===== src/rtl/loopback_pkg.sv =====
// Shared types and constants for the loopback delay emulator.
// Optional dither is enabled by defining LOOPBACK_DITHER_EN.
package loopback_pkg;

    localparam int unsigned MAGNITUD_WIDTH = 14;

    typedef logic signed [MAGNITUD_WIDTH-1:0] sample_t;

    localparam sample_t ZERO_MAG   = '0;
    localparam sample_t SAMPLE_MAX = {1'b0, {(MAGNITUD_WIDTH-1){1'b1}}};

    // Fibonacci LFSR x^16 + x^14 + x^13 + x^11 + 1 (bits 15, 13, 12, 10)
    localparam logic [15:0] LFSR_SEED = 16'hACE1;
    localparam logic [15:0] LFSR_TAPS = 16'hB400;

    typedef enum logic {
        CFG_IDLE  = 1'b0,
        CFG_APPLY = 1'b1
    } cfg_state_e;

    function automatic logic [15:0] lfsr_next(input logic [15:0] s);
        return {s[14:0], ^(s & LFSR_TAPS)};
    endfunction

endpackage


===== src/rtl/loopback_tap.sv =====
// One output channel: delayed read from the shared buffer, history mute,
// arithmetic-shift attenuation, optional dither (LOOPBACK_DITHER_EN) and
// output register.
module loopback_tap
    import loopback_pkg::*;
#(
    parameter int unsigned DEPTH   = 64,
    parameter int unsigned SHIFT_W = 2,
    localparam int unsigned AW     = $clog2(DEPTH)
) (
    input  logic               clk125,
    input  logic               areset,
    input  logic               din_valid,
    input  sample_t            din,
    input  sample_t            mem [DEPTH],
    input  logic [AW-1:0]      wr_ptr,
    input  logic [AW:0]        fill_cnt,
    input  logic [AW-1:0]      delay,
    input  logic [SHIFT_W-1:0] shift,
`ifdef LOOPBACK_DITHER_EN
    input  logic               dither_bit,
`endif
    output sample_t            dout
);

    logic [AW-1:0] rd_addr_c;
    logic          mute_c;
    sample_t       s_c;
    sample_t       shifted_c;
    sample_t       out_c;
    sample_t       dout_d;
    sample_t       dout_q;

    // Select the delayed sample (pre-write contents), mute, attenuate
    always_comb begin
        rd_addr_c = wr_ptr - delay;
        mute_c    = fill_cnt < {1'b0, delay};
        s_c       = (delay == '0) ? din : mem[rd_addr_c];
        if (mute_c) begin
            s_c = ZERO_MAG;
        end
        shifted_c = s_c >>> shift;
        out_c     = shifted_c;
`ifdef LOOPBACK_DITHER_EN
        if (dither_bit && !mute_c && (shifted_c != SAMPLE_MAX)) begin
            out_c = shifted_c + sample_t'(1);
        end
`endif
        dout_d = dout_q;
        if (din_valid) begin
            dout_d = out_c;
        end
    end

    // Output register, holds between strobes
    always_ff @(posedge clk125 or posedge areset) begin
        if (areset) begin
            dout_q <= ZERO_MAG;
        end else begin
            dout_q <= dout_d;
        end
    end

    assign dout = dout_q;

endmodule


===== src/rtl/loopback_delay_emulator.sv =====
// Multi-channel loopback delay emulator: shared circular sample buffer,
// fill counter, config FSM and N_CH output taps.
// Define LOOPBACK_DITHER_EN to add LFSR dither to every channel.
module loopback_delay_emulator
    import loopback_pkg::*;
#(
    parameter int unsigned N_CH    = 2,
    parameter int unsigned DEPTH   = 64,
    parameter int unsigned SHIFT_W = 2,
    localparam int unsigned AW     = $clog2(DEPTH),
    localparam int unsigned CH_W   = (N_CH > 1) ? $clog2(N_CH) : 1
) (
    input  logic                             clk125,
    input  logic                             areset,
    input  logic [MAGNITUD_WIDTH-1:0]        din,
    input  logic                             din_valid,
    input  logic                             cfg_valid,
    output logic                             cfg_ready,
    input  logic [CH_W-1:0]                  cfg_ch,
    input  logic [AW-1:0]                    cfg_delay,
    input  logic [SHIFT_W-1:0]               cfg_shift,
    output logic [N_CH*MAGNITUD_WIDTH-1:0]   dout,
    output logic                             dout_valid,
    output logic                             cfg_busy
);

    localparam int unsigned FILL_W = AW + 1;

    sample_t            mem_q [DEPTH];
    logic [AW-1:0]      wr_ptr_d,  wr_ptr_q;
    logic [FILL_W-1:0]  fill_d,    fill_q;
    logic               dout_valid_q;

    cfg_state_e         state_d,   state_q;
    logic [CH_W-1:0]    cfg_ch_d,  cfg_ch_q;
    logic [AW-1:0]      cfg_dly_d, cfg_dly_q;
    logic [SHIFT_W-1:0] cfg_sh_d,  cfg_sh_q;
    logic [AW-1:0]      delay_d [N_CH];
    logic [AW-1:0]      delay_q [N_CH];
    logic [SHIFT_W-1:0] shift_d [N_CH];
    logic [SHIFT_W-1:0] shift_q [N_CH];
    logic               cfg_ready_d, cfg_ready_q;
    logic               cfg_busy_d,  cfg_busy_q;

    // Sample buffer write; contents are deliberately not reset
    always_ff @(posedge clk125) begin
        if (din_valid) begin
            mem_q[wr_ptr_q] <= din;
        end
    end

    // Write pointer and saturating fill counter advance per sample
    always_comb begin
        wr_ptr_d = wr_ptr_q;
        fill_d   = fill_q;
        if (din_valid) begin
            wr_ptr_d = wr_ptr_q + AW'(1);
            if (fill_q != FILL_W'(DEPTH)) begin
                fill_d = fill_q + FILL_W'(1);
            end
        end
    end

    // Config FSM: latch request in IDLE, commit to channel registers in APPLY
    always_comb begin
        state_d   = state_q;
        cfg_ch_d  = cfg_ch_q;
        cfg_dly_d = cfg_dly_q;
        cfg_sh_d  = cfg_sh_q;
        delay_d   = delay_q;
        shift_d   = shift_q;
        case (state_q)
            CFG_IDLE: begin
                if (cfg_valid) begin
                    cfg_ch_d  = cfg_ch;
                    cfg_dly_d = cfg_delay;
                    cfg_sh_d  = cfg_shift;
                    state_d   = CFG_APPLY;
                end
            end
            CFG_APPLY: begin
                for (int unsigned c = 0; c < N_CH; c++) begin
                    if (32'(cfg_ch_q) == c) begin
                        delay_d[c] = cfg_dly_q;
                        shift_d[c] = cfg_sh_q;
                    end
                end
                state_d = CFG_IDLE;
            end
            default: state_d = CFG_IDLE;
        endcase
        cfg_ready_d = (state_d == CFG_IDLE);
        cfg_busy_d  = (state_d == CFG_APPLY);
    end

    // State and control registers
    always_ff @(posedge clk125 or posedge areset) begin
        if (areset) begin
            wr_ptr_q     <= '0;
            fill_q       <= '0;
            dout_valid_q <= 1'b0;
            state_q      <= CFG_IDLE;
            cfg_ch_q     <= '0;
            cfg_dly_q    <= '0;
            cfg_sh_q     <= '0;
            cfg_ready_q  <= 1'b1;
            cfg_busy_q   <= 1'b0;
            for (int unsigned c = 0; c < N_CH; c++) begin
                delay_q[c] <= '0;
                shift_q[c] <= '0;
            end
        end else begin
            wr_ptr_q     <= wr_ptr_d;
            fill_q       <= fill_d;
            dout_valid_q <= din_valid;
            state_q      <= state_d;
            cfg_ch_q     <= cfg_ch_d;
            cfg_dly_q    <= cfg_dly_d;
            cfg_sh_q     <= cfg_sh_d;
            cfg_ready_q  <= cfg_ready_d;
            cfg_busy_q   <= cfg_busy_d;
            delay_q      <= delay_d;
            shift_q      <= shift_d;
        end
    end

`ifdef LOOPBACK_DITHER_EN
    logic [15:0] lfsr_d, lfsr_q;

    // Dither source advances once per accepted sample
    always_comb begin
        lfsr_d = lfsr_q;
        if (din_valid) begin
            lfsr_d = lfsr_next(lfsr_q);
        end
    end

    // LFSR register
    always_ff @(posedge clk125 or posedge areset) begin
        if (areset) begin
            lfsr_q <= LFSR_SEED;
        end else begin
            lfsr_q <= lfsr_d;
        end
    end
`endif

    for (genvar c = 0; c < N_CH; c++) begin : g_tap
        loopback_tap #(
            .DEPTH   (DEPTH),
            .SHIFT_W (SHIFT_W)
        ) u_tap (
            .clk125     (clk125),
            .areset     (areset),
            .din_valid  (din_valid),
            .din        (sample_t'(din)),
            .mem        (mem_q),
            .wr_ptr     (wr_ptr_q),
            .fill_cnt   (fill_q),
            .delay      (delay_q[c]),
            .shift      (shift_q[c]),
`ifdef LOOPBACK_DITHER_EN
            .dither_bit (lfsr_q[0]),
`endif
            .dout       (dout[c*MAGNITUD_WIDTH +: MAGNITUD_WIDTH])
        );
    end

    assign dout_valid = dout_valid_q;
    assign cfg_ready  = cfg_ready_q;
    assign cfg_busy   = cfg_busy_q;

endmodule


===== config.mk =====
export PLATFORM = asap7
export DESIGN_NAME = loopback_delay_emulator
export DESIGN_NICKNAME = d
export VERILOG_FILES = /design/src/rtl/loopback_pkg.sv /design/src/rtl/loopback_tap.sv /design/src/rtl/loopback_delay_emulator.sv
export SDC_FILE = /design/constraint.sdc
export NUM_CORES = 1
export LEC_CHECK = 0
export BUFFER_PORTS_ARGS = -buffer_cell BUFx4_ASAP7_75t_R
export CAP_MARGIN = 20
export CORE_AREA = 1 1 36.8 37
export CORNER = WC
export DETAILED_ROUTE_END_ITERATION = 8
export DIE_AREA = 0 0 37.8 38
export GPL_TIMING_DRIVEN = 1
export PLACE_DENSITY_LB_ADDON = 0.05
export SLEW_MARGIN = 40
export SYNTH_ARGS = -nofsm -noshare
export SYNTH_HDL_FRONTEND = slang
export SYNTH_SLANG_ARGS = --single-unit

===== constraint.sdc =====
# times in ps, capacitances in fF
create_clock -name clk125 -period 1520 [get_ports clk125]
set_input_delay 456 -clock clk125 [delete_from_list [all_inputs] [get_ports clk125]]
set_output_delay 456 -clock clk125 [all_outputs]
set_load 5 [all_outputs]

== Word level (Yosys, flattened, before mapping) ==
Cells that the tools add are included.

* $add $sub $neg: 4
* $mul: 0
* Div/mod/pow operators: 0
* Magnitude comparators: 6
* Eq/ne operators: 1
* Shifts and indexed selects: 2
* Mux-type cells: 15
* Bitwise operators: 6
* Reduce and logical (&&, ||, !) cells: 7

{| class="wikitable"
|+ Operators by type and width
! cell !! count
|-
| 896-bit bitwise mux || 1
|-
| 14-bit binary-select mux with 6-bit select || 2
|-
| 14-bit 2-to-1 mux || 9
|-
| 14-bit demux with 6-bit select || 1
|-
| 14-bit by 2-bit >>> shifter with 14-bit output || 2
|-
| 7-bit >= comparator, second input constant || 3
|-
| 6-bit inverter with 7-bit output || 3
|-
| 7-bit by 6-bit < comparator with 1-bit output || 2
|-
| 6-bit logical NOT || 2
|-
| 6-bit subtractor || 2
|-
| 2-bit AND reduction || 4
|-
| 7-bit by 1-bit adder with 7-bit output, second input constant || 1
|-
| 7-bit by 1-bit < comparator with 1-bit output, second input constant || 1
|-
| 7-bit != test, second input constant || 1
|-
| 6-bit by 1-bit adder with 6-bit output, second input constant || 1
|-
| 1-bit inverter || 3
|-
| 1-bit case mux with 2 select lines || 1
|-
| 1-bit logical AND || 1
|-
| 1-bit 2-to-1 mux || 1
|}

* Flip-flop bits (word level): 965
* Latch bits: 0
* Memory bits (writable): 0
* ROM bits: 0
* Output and inout port bits: 31
* Word-level logic and storage cells: 119
* Memories: 0

== Depth between registers and ports, before layout ==
Gate-level depths: netlist (run 1).

* Depth in word-level cells: 8
* Gate-level depth with buffers: 17

== By module ==
From an unflattened synthesis (run 1), not the netlist that was laid out.

* Cell total of the unflattened synthesis: 7806
* Area, all modules: 863.340 sq um

{| class="wikitable"
|+ Modules (own cells, without submodules)
! module !! instances !! cells each !! area an instance (sq um) !! sequential area each (sq um)
|-
| loopback_delay_emulator || 1 || 4182 || 525.871 || 276.816
|-
| loopback_tap || 2 || 1812 || 168.734 || 5.307
|}

== Worst setup path before layout (run 1) ==
OpenSTA, ideal clock, no wires.

* Kind: flip-flop to flip-flop
* Start: register wr_ptr_q[0]
* End: register g_tap[0].u_tap.dout_q[6]
* Library setup time: 35.9 ps
* Arrival: 842.8 ps
* Data required time: 1484.1 ps
* Path slack: 641.3 ps
* Cell stages (with the launch flop): 18
* Path buffers: 6
* Clock period less this slack: 878.7 ps
* Cell sequence: DFFASRHQNx1 BUFx3 AND2x2 FAx1 BUFx2 BUFx2 BUFx2 BUFx2 BUFx2 AND3x1 OR4x1 NAND2x1 OA21x2 AOI22x1 AND3x1 OR4x1 OAI22x1 OA222x2

* Word-level cells in the longest chain between the ends: 8

{| class="wikitable"
|+ Ends and longest elaborated chain
! what !! line !! source
|-
| from (decl) || loopback_delay_emulator.sv:30 || <nowiki>logic [AW-1:0] wr_ptr_d, wr_ptr_q;</nowiki>
|-
| from (signal assigned) || loopback_delay_emulator.sv:113 || <nowiki>wr_ptr_q <= wr_ptr_d;</nowiki>
|-
| 6-bit subtractor || loopback_tap.sv:36 || <nowiki>rd_addr_c = wr_ptr - delay;</nowiki>
|-
| 6-bit inverter with 7-bit output (implied by the code) || loopback_tap.sv:38 || <nowiki>s_c = (delay == '0) ? din : mem[rd_addr_c];</nowiki>
|-
| 14-bit binary-select mux with 6-bit select || loopback_tap.sv:38 ||
|-
| 14-bit 2-to-1 mux (implied by the code) (2 in series) || loopback_tap.sv:38 ||
|-
| 14-bit 2-to-1 mux || loopback_tap.sv:38 ||
|-
| 14-bit 2-to-1 mux || loopback_tap.sv:39 || <nowiki>if (mute_c) begin</nowiki>
|-
| 14-bit by 2-bit >>> shifter with 14-bit output || loopback_tap.sv:42 || <nowiki>shifted_c = s_c >>> shift;</nowiki>
|-
| to (signal assigned) || loopback_tap.sv:60 || <nowiki>dout_q <= dout_d;</nowiki>
|-
| to (decl) || loopback_tap.sv:32 || <nowiki>sample_t dout_q;</nowiki>
|}

No other way between the ends. The select of a mux whose other input is x is not followed.
A chain may end at the register's enable or synchronous reset.

== Final worst setup path (run 1) ==
* Start: register wr_ptr_q[0]
* End: register g_tap[0].u_tap.dout_q[4]

Same word-level chain as after synthesis.

==> run summary, run 1 <==
Outcome: finished clean
Post-synthesis sequential area ratio: 0.348
CP startpoint kind: flop
Row count: 133
Area Growth Syn to Fin: 4.80%
Die height: 38 microns
CP Data Required Time: 1671 ps
Worst skew pair latency: 164 ps
F_max: 863 MHz
Post-synthesis async set-or-reset flop share: 0.0715
M2 Wirelength: 7650 microns
Count of final hold-check violations: 0
Final setup vio count: 0
Mapped Area: 827 sq um
Clock Pin Slew Worst Setup and Hold Paths: 29 ps
Core Box Area: 1280 sq um
Final setup margin: 361 ps
Most common flop cell mapped by yosys: DFFHQNx1
PortBufs: 57
DRC Markers: 0
Clk sinks: 965
Placer congestion estimate: 0.668
HP Class: flop to flop
CTS tree: done
Top cell type's share of synthesized area: 0.316
# IOs: 58
Largest net degree at the start of global routing: 101
Slew margin rel.: 0.356
Worst-Margin Slew: 206 ps
Cts hold-fix bufs: 0
Die X: 37.8 microns
Post-route setup TNS: 0 ps
ANT cells: 0
Yosys warns: 1
Critical path fanouts, max: 64
Gate Count Post-Synth: 6935
Post-synth top cells: 1084 x AND3x1, 941 x AO21x1, 896 x DFFHQNx1
Setup bufs post-CTS: 0
Final HPWL DP: 15700 microns
Synthesized area per cell: 0.119 sq um
Initial drt markers: 2083
Most frequent cell after synthesis: AND3x1
TritonCTS buffer count: 55
Worst EP arrival: 1309 ps
Post-route ant nets: 0
Synth area leader: DFFHQNx1
Post-layout minimum cycle time: 1159 ps
Largest cells by area after synthesis: DFFHQNx1 32%, AND3x1 11%, AO21x1 10%
Initial core utilization: 0.644
Htree depth: 2
Final worst path period share: 0.762
Die Area: 1440 sq um
Root Driver: BUFx8
Max-cap viol count: 0
Vias: 66700
Final Slew Violations: 0
Number of global-route vias before repair: 54600
DR WL M4: 4380 microns
Total length of routed wires: 24100 microns
Average wire per standard cell: 3.40 microns
Vias per std cell: 9.41
Final net count: 6745
Critical path type: flop to flop
FF+latch count, synth: 965
Final Skew: 19.4 ps
Post-synth cell types: 51
Worst setup EP type: flop
Share of cells above drive strength 1: 0.208
RSZ-0062 raised after global routing: false
Clk buf depth: 3
GRT overflow: 0
DR pass1 iterations: 4
Resized cells post-CTS: 0
M3 WL: 11200 microns
DP Worst Slack: 408 ps
Filler Cell Count: 6782
Tot GR Track Use: 0.192
Global-route wire length before repair: 34100 microns
-- through the flow --
| step | cells | hold WS (ps) | instance area, sq um | util |
|---|---|---|---|---|
| 3_3_place_gp | 6773 | 93.3 | 801 | 0.624 |
| 2_1_floorplan | 7003 | 78.1 | 830 | - |
| 3_5_place_dp | 6919 | 92.6 | 825 | 0.643 |
| 4_1_cts | 7019 | 92.4 | 849 | 0.662 |
| 5_1_grt | 7092 | 96.2 | 867 | 0.675 |
| 6_report | 7092 | 93.1 | 867 | 0.675 |
-- layout by cell type (no fill, tap or decap), types with 22 or more instances in the layout --
cell type    netlist  final
BUFx12f            3     24
NOR2x1           812    812
NAND2x1          526    526
AND3x1          1084   1084
DFFASRHQNx1       69     69
OA211x2          377    377
BUFx6f             1    131
AND2x2           171    171
BUFx2            709     48
AO21x1           941    941
AOI211x1          22     22
OR5x1             96     96
OAI21x1           51     51
INVx1            260    256
BUFx3             34     77
OR4x1            194    194
TIEHIx1            1     69
AND4x1            45     45
AOI21x1           34     34
BUFx16f            0     84
OR3x1            188    188
DFFHQNx1         896    896
OR2x2             49     49
BUFx4              0     61
OA21x2           182    182
-- area by class of cell --
cell class / instances / area (sq um) / area share
Clock inverter: 8 / 0.627 / 0.000723
Sequential cell: 965 / 287 / 0.332
Inverter: 261 / 11.6 / 0.0134
Timing Repair Buffer: 404 / 58.7 / 0.0677
Tie cell: 69 / 3.02 / 0.00348
Clock buffer: 92 / 23.3 / 0.0269
Multi-Input combinational cell: 4960 / 472 / 0.545
Tap cell: 333 / 9.71 / 0.0112
-- worst max-delay path, stage by stage (launching register included) --
cell	delay (ps)
DFFASRHQNx1	169
AND2x2	64
FAx1	93
BUFx5	100
INVx4	99
BUFx6f	77
OA211x2	110
OR3x1	46
OA211x2	60
OR3x1	57
NAND2x1	40
AO221x1	64
OAI22x1	29
OA222x2	53
-- state kept, by name, summed over array words and instances (netlist names) --
name,cells
cfg_dly_q,6
cfg_sh_q,2
g_tap.u_tap.dout,28
fill_q,7
wr_ptr_q,6
cfg_busy,1
cfg_ch_q,1
shift_q,4
mem_q,896
cfg_ready,1
dout_valid,1
delay_q,12
-- metal layers --
| metal | GRT usage | up-vias | part of all wire |
|---|---|---|---|
| M1 | - | 23800 | - |
| M6 | 0.00478 | 0 | 0.0039 |
| M4 | 0.0727 | 569 | 0.18 |
| M7 | 0 | - | 0 |
| M2 | 0.447 | 35700 | 0.32 |
| M5 | 0.0394 | 56 | 0.031 |
| M3 | 0.378 | 6575 | 0.47 |
-- cell families after synthesis --
logic type,synth area share
AO/OA/AOI/OAI,0.218
XOR/XNOR,0.00621
adder cells (fa/ha/maj),0.00145
buffers and inverters,0.0812
flip-flops,0.348
other,0.0000529
AND/OR/NAND/NOR,0.345
-- worst paths after layout --
check	cells past startpoint	to	slack (ps)	startpoint
max	13	g_tap[0].u_tap.dout[4]$_DFFE_PP0P_	361	wr_ptr_q[0]$_DFFE_PP0P_
min in group asynchronous	2	cfg_dly_q[1]$_DFFE_PP0P_	315	areset
max in group asynchronous	5	wr_ptr_q[4]$_DFFE_PP0P_	962	areset
min reg2reg	1	g_tap[0].u_tap.dout[0]$_DFFE_PP0P_	93	g_tap[0].u_tap.dout[0]$_DFFE_PP0P_
min	1	g_tap[0].u_tap.dout[0]$_DFFE_PP0P_	93	g_tap[0].u_tap.dout[0]$_DFFE_PP0P_
max reg2reg	13	g_tap[0].u_tap.dout[4]$_DFFE_PP0P_	361	wr_ptr_q[0]$_DFFE_PP0P_
Power of run 1 is not shown: default switching activity piles up to over one toggle a cycle in this logic, so the estimate is an artifact.
==> run 2: changes to the inputs <==
Settings changed: CORE_AREA 1 1 36.8 37 to 1 1 38.9 39.1, DIE_AREA 0 0 37.8 38 to 0 0 39.9 40.1.
Clock period 1520 ps to 975 ps, I/O delays scaled along.
==> run 2 against run 1 <==
  * Fmax up 22%
  * Final cell count up 0.56%
  * Global-route usage down 1.5 points
  * Die area up 11%
  * Clock-buffer cell count unchanged
  * Design area down 1.1%
  * Largest cell class unchanged
==> run summary, run 2 (synthesis results as in run 1) <==
Final HPWL DP: 16700 microns (+6.8%)
Vias: 66200 (-0.74%)
Largest Register: mem_q
Commonest non-fill, non-tap cell in the layout: AND3x1
DRC Markers: 0 (unchanged)
Clk buf depth: 3 (unchanged)
Layer with the highest usage: M2
Core Box Area: 1430 sq um (+11%)
Critical path fanouts, max: 36 (-44%)
Outcome: finished clean
Max-cap viol count: 0 (unchanged)
GRT overflow: 0 (unchanged)
Worst skew pair latency: 161 ps (-3 ps)
Placer congestion estimate: 0.663 (-0.73%)
# IOs: 58 (unchanged)
Worst setup EP type: flop
Post-route setup TNS: 0 ps (unchanged)
Area Growth Syn to Fin: 3.65%
Final worst path period share: 0.978 (+0.215)
Cts hold-fix bufs: 0 (unchanged)
Root Driver: BUFx8
Global Route M2 Usage: 0.418 (-0.0293)
CTS tree: done
Final setup vio count: 0 (unchanged)
Average wire per standard cell: 3.47 microns (+2.2%)
Die X: 39.9 microns (+5.6%)
Critical path type: flop to flop
RR Startpoint: delay_q[0]$_DFFE_PP0P_
Die Area: 1600 sq um (+11%)
Setup crit start: delay_q[0]$_DFFE_PP0P_
Clk sinks: 965 (unchanged)
Post-layout minimum cycle time: 953 ps (-206 ps)
Worst-Margin Slew: 212 ps (+6.04 ps)
Number of global-route vias before repair: 54200 (-0.64%)
Most frequent cells in the layout: 1084 x AND3x1, 941 x AO21x1, 896 x DFFHQNx1
RSZ-0062 raised after global routing: false
DR WL M4: 3620 microns (-17%)
M2 Wirelength: 8600 microns (+12%)
Total length of routed wires: 24800 microns (+2.7%)
Worst hold start: g_tap[0].u_tap.dout[0]$_DFFE_PP0P_
Clock Pin Slew Worst Setup and Hold Paths: 27 ps (-2 ps)
Global-route wire length before repair: 34900 microns (+2.3%)
Tot GR Track Use: 0.176 (-0.0154)
Final net count: 6764 (+0.28%)
Worst EP arrival: 1088 ps (-221 ps)
Vias per std cell: 9.28 (-1.3%)
Row count: 140 (+5.3%)
DR pass1 iterations: 4 (unchanged)
F_max: 1050 MHz (+22%)
Htree depth: 2 (unchanged)
M3 WL: 11800 microns (+5.2%)
M3 Use GR: 0.357 (-0.0213)
CP startpoint kind: flop
TritonCTS buffer count: 56 (+1.8%)
HP Class: flop to flop
PortBufs: 57 (unchanged)
CP Data Required Time: 1110 ps (-560 ps)
Largest net degree at the start of global routing: 76 (-25%)
Final Skew: 18.3 ps (-1.16 ps)
GR Util M4: 0.0528 (-0.0199)
Share of cells above drive strength 1: 0.210 (+0.00257)
Count of final hold-check violations: 0 (unchanged)
Setup bufs post-CTS: 0 (unchanged)
Initial drt markers: 1995 (-4.2%)
Resized cells post-CTS: 0 (unchanged)
Post-route ant nets: 0 (unchanged)
ANT cells: 0 (unchanged)
Final Slew Violations: 0 (unchanged)
Number of flip-flops in the largest register: 896 (unchanged)
Initial core utilization: 0.578 (-0.0663)
Die height: 40.1 microns (+5.5%)
Slew margin rel.: 0.337 (-0.0189)
run 2: layout make-up:
cell class,count,area (sq um)
clock buffer,92,22.9
tie,69,3.02
sequential,965,287
clock inverter,12,0.962
timing repair buffer,422,48.7
tap,351,10.2
inverter,261,11.6
multi-input combinational,4960,472
fill,7688,574
run 2: final timing paths:
| path | depth (start not counted) | end | slack [ps] |
|---|---|---|---|
| max in group asynchronous | 5 | wr_ptr_q[3]$_DFFE_PP0P_ | 578 |
| min reg2reg | 1 | g_tap[0].u_tap.dout[0]$_DFFE_PP0P_ | 92 |
| max reg2reg | 17 | g_tap[1].u_tap.dout[10]$_DFFE_PP0P_ | 22 |
| min | 1 | g_tap[0].u_tap.dout[0]$_DFFE_PP0P_ | 92 |
| max | 17 | g_tap[1].u_tap.dout[10]$_DFFE_PP0P_ | 22 |
| min in group asynchronous | 2 | cfg_dly_q[4]$_DFFE_PP0P_ | 167 |
run 2: worst max-delay path: stages, from the launching register on:
cell and delay [ps]:
DFFASRHQNx1 125, INVx1 46, AND2x2 47, FAx1 85, BUFx3 43, BUFx6f 33, BUFx6f 39, BUFx16f 49
BUFx16f 45, AND3x1 33, OR4x1 62, NAND2x1 18, OA211x2 48, AO21x1 38, OA21x2 38, AND4x1 69
AO211x2 51, OA221x2 31
run 2: routing by layer:
| layer | part of all wire | vias up |
|---|---|---|
| M1 | - | 23800 |
| M2 | 0.35 | 36400 |
| M3 | 0.48 | 5469 |
| M4 | 0.15 | 485 |
| M5 | 0.028 | 42 |
| M6 | 0.0011 | 0 |
| M7 | 0 | - |
run 2: metrics by stage:
| step | area, sq um | hold slack [ps] | std cells | utilization | worst slack [ps] |
|---|---|---|---|---|---|
| floorplan | 830 | 78.1 | 7003 | - | 96.3 |
| global placement | 815 | 91.7 | 6913 | 0.570 | 42.8 |
| detailed placement | 828 | 90.4 | 7004 | 0.579 | 20.1 |
| CTS | 852 | 90.2 | 7108 | 0.596 | 18.7 |
| global route | 857 | 94.2 | 7132 | 0.599 | 9.10 |
| finish | 857 | 91.7 | 7132 | 0.599 | 21.8 |
Power of run 2 is left out for the same reason.
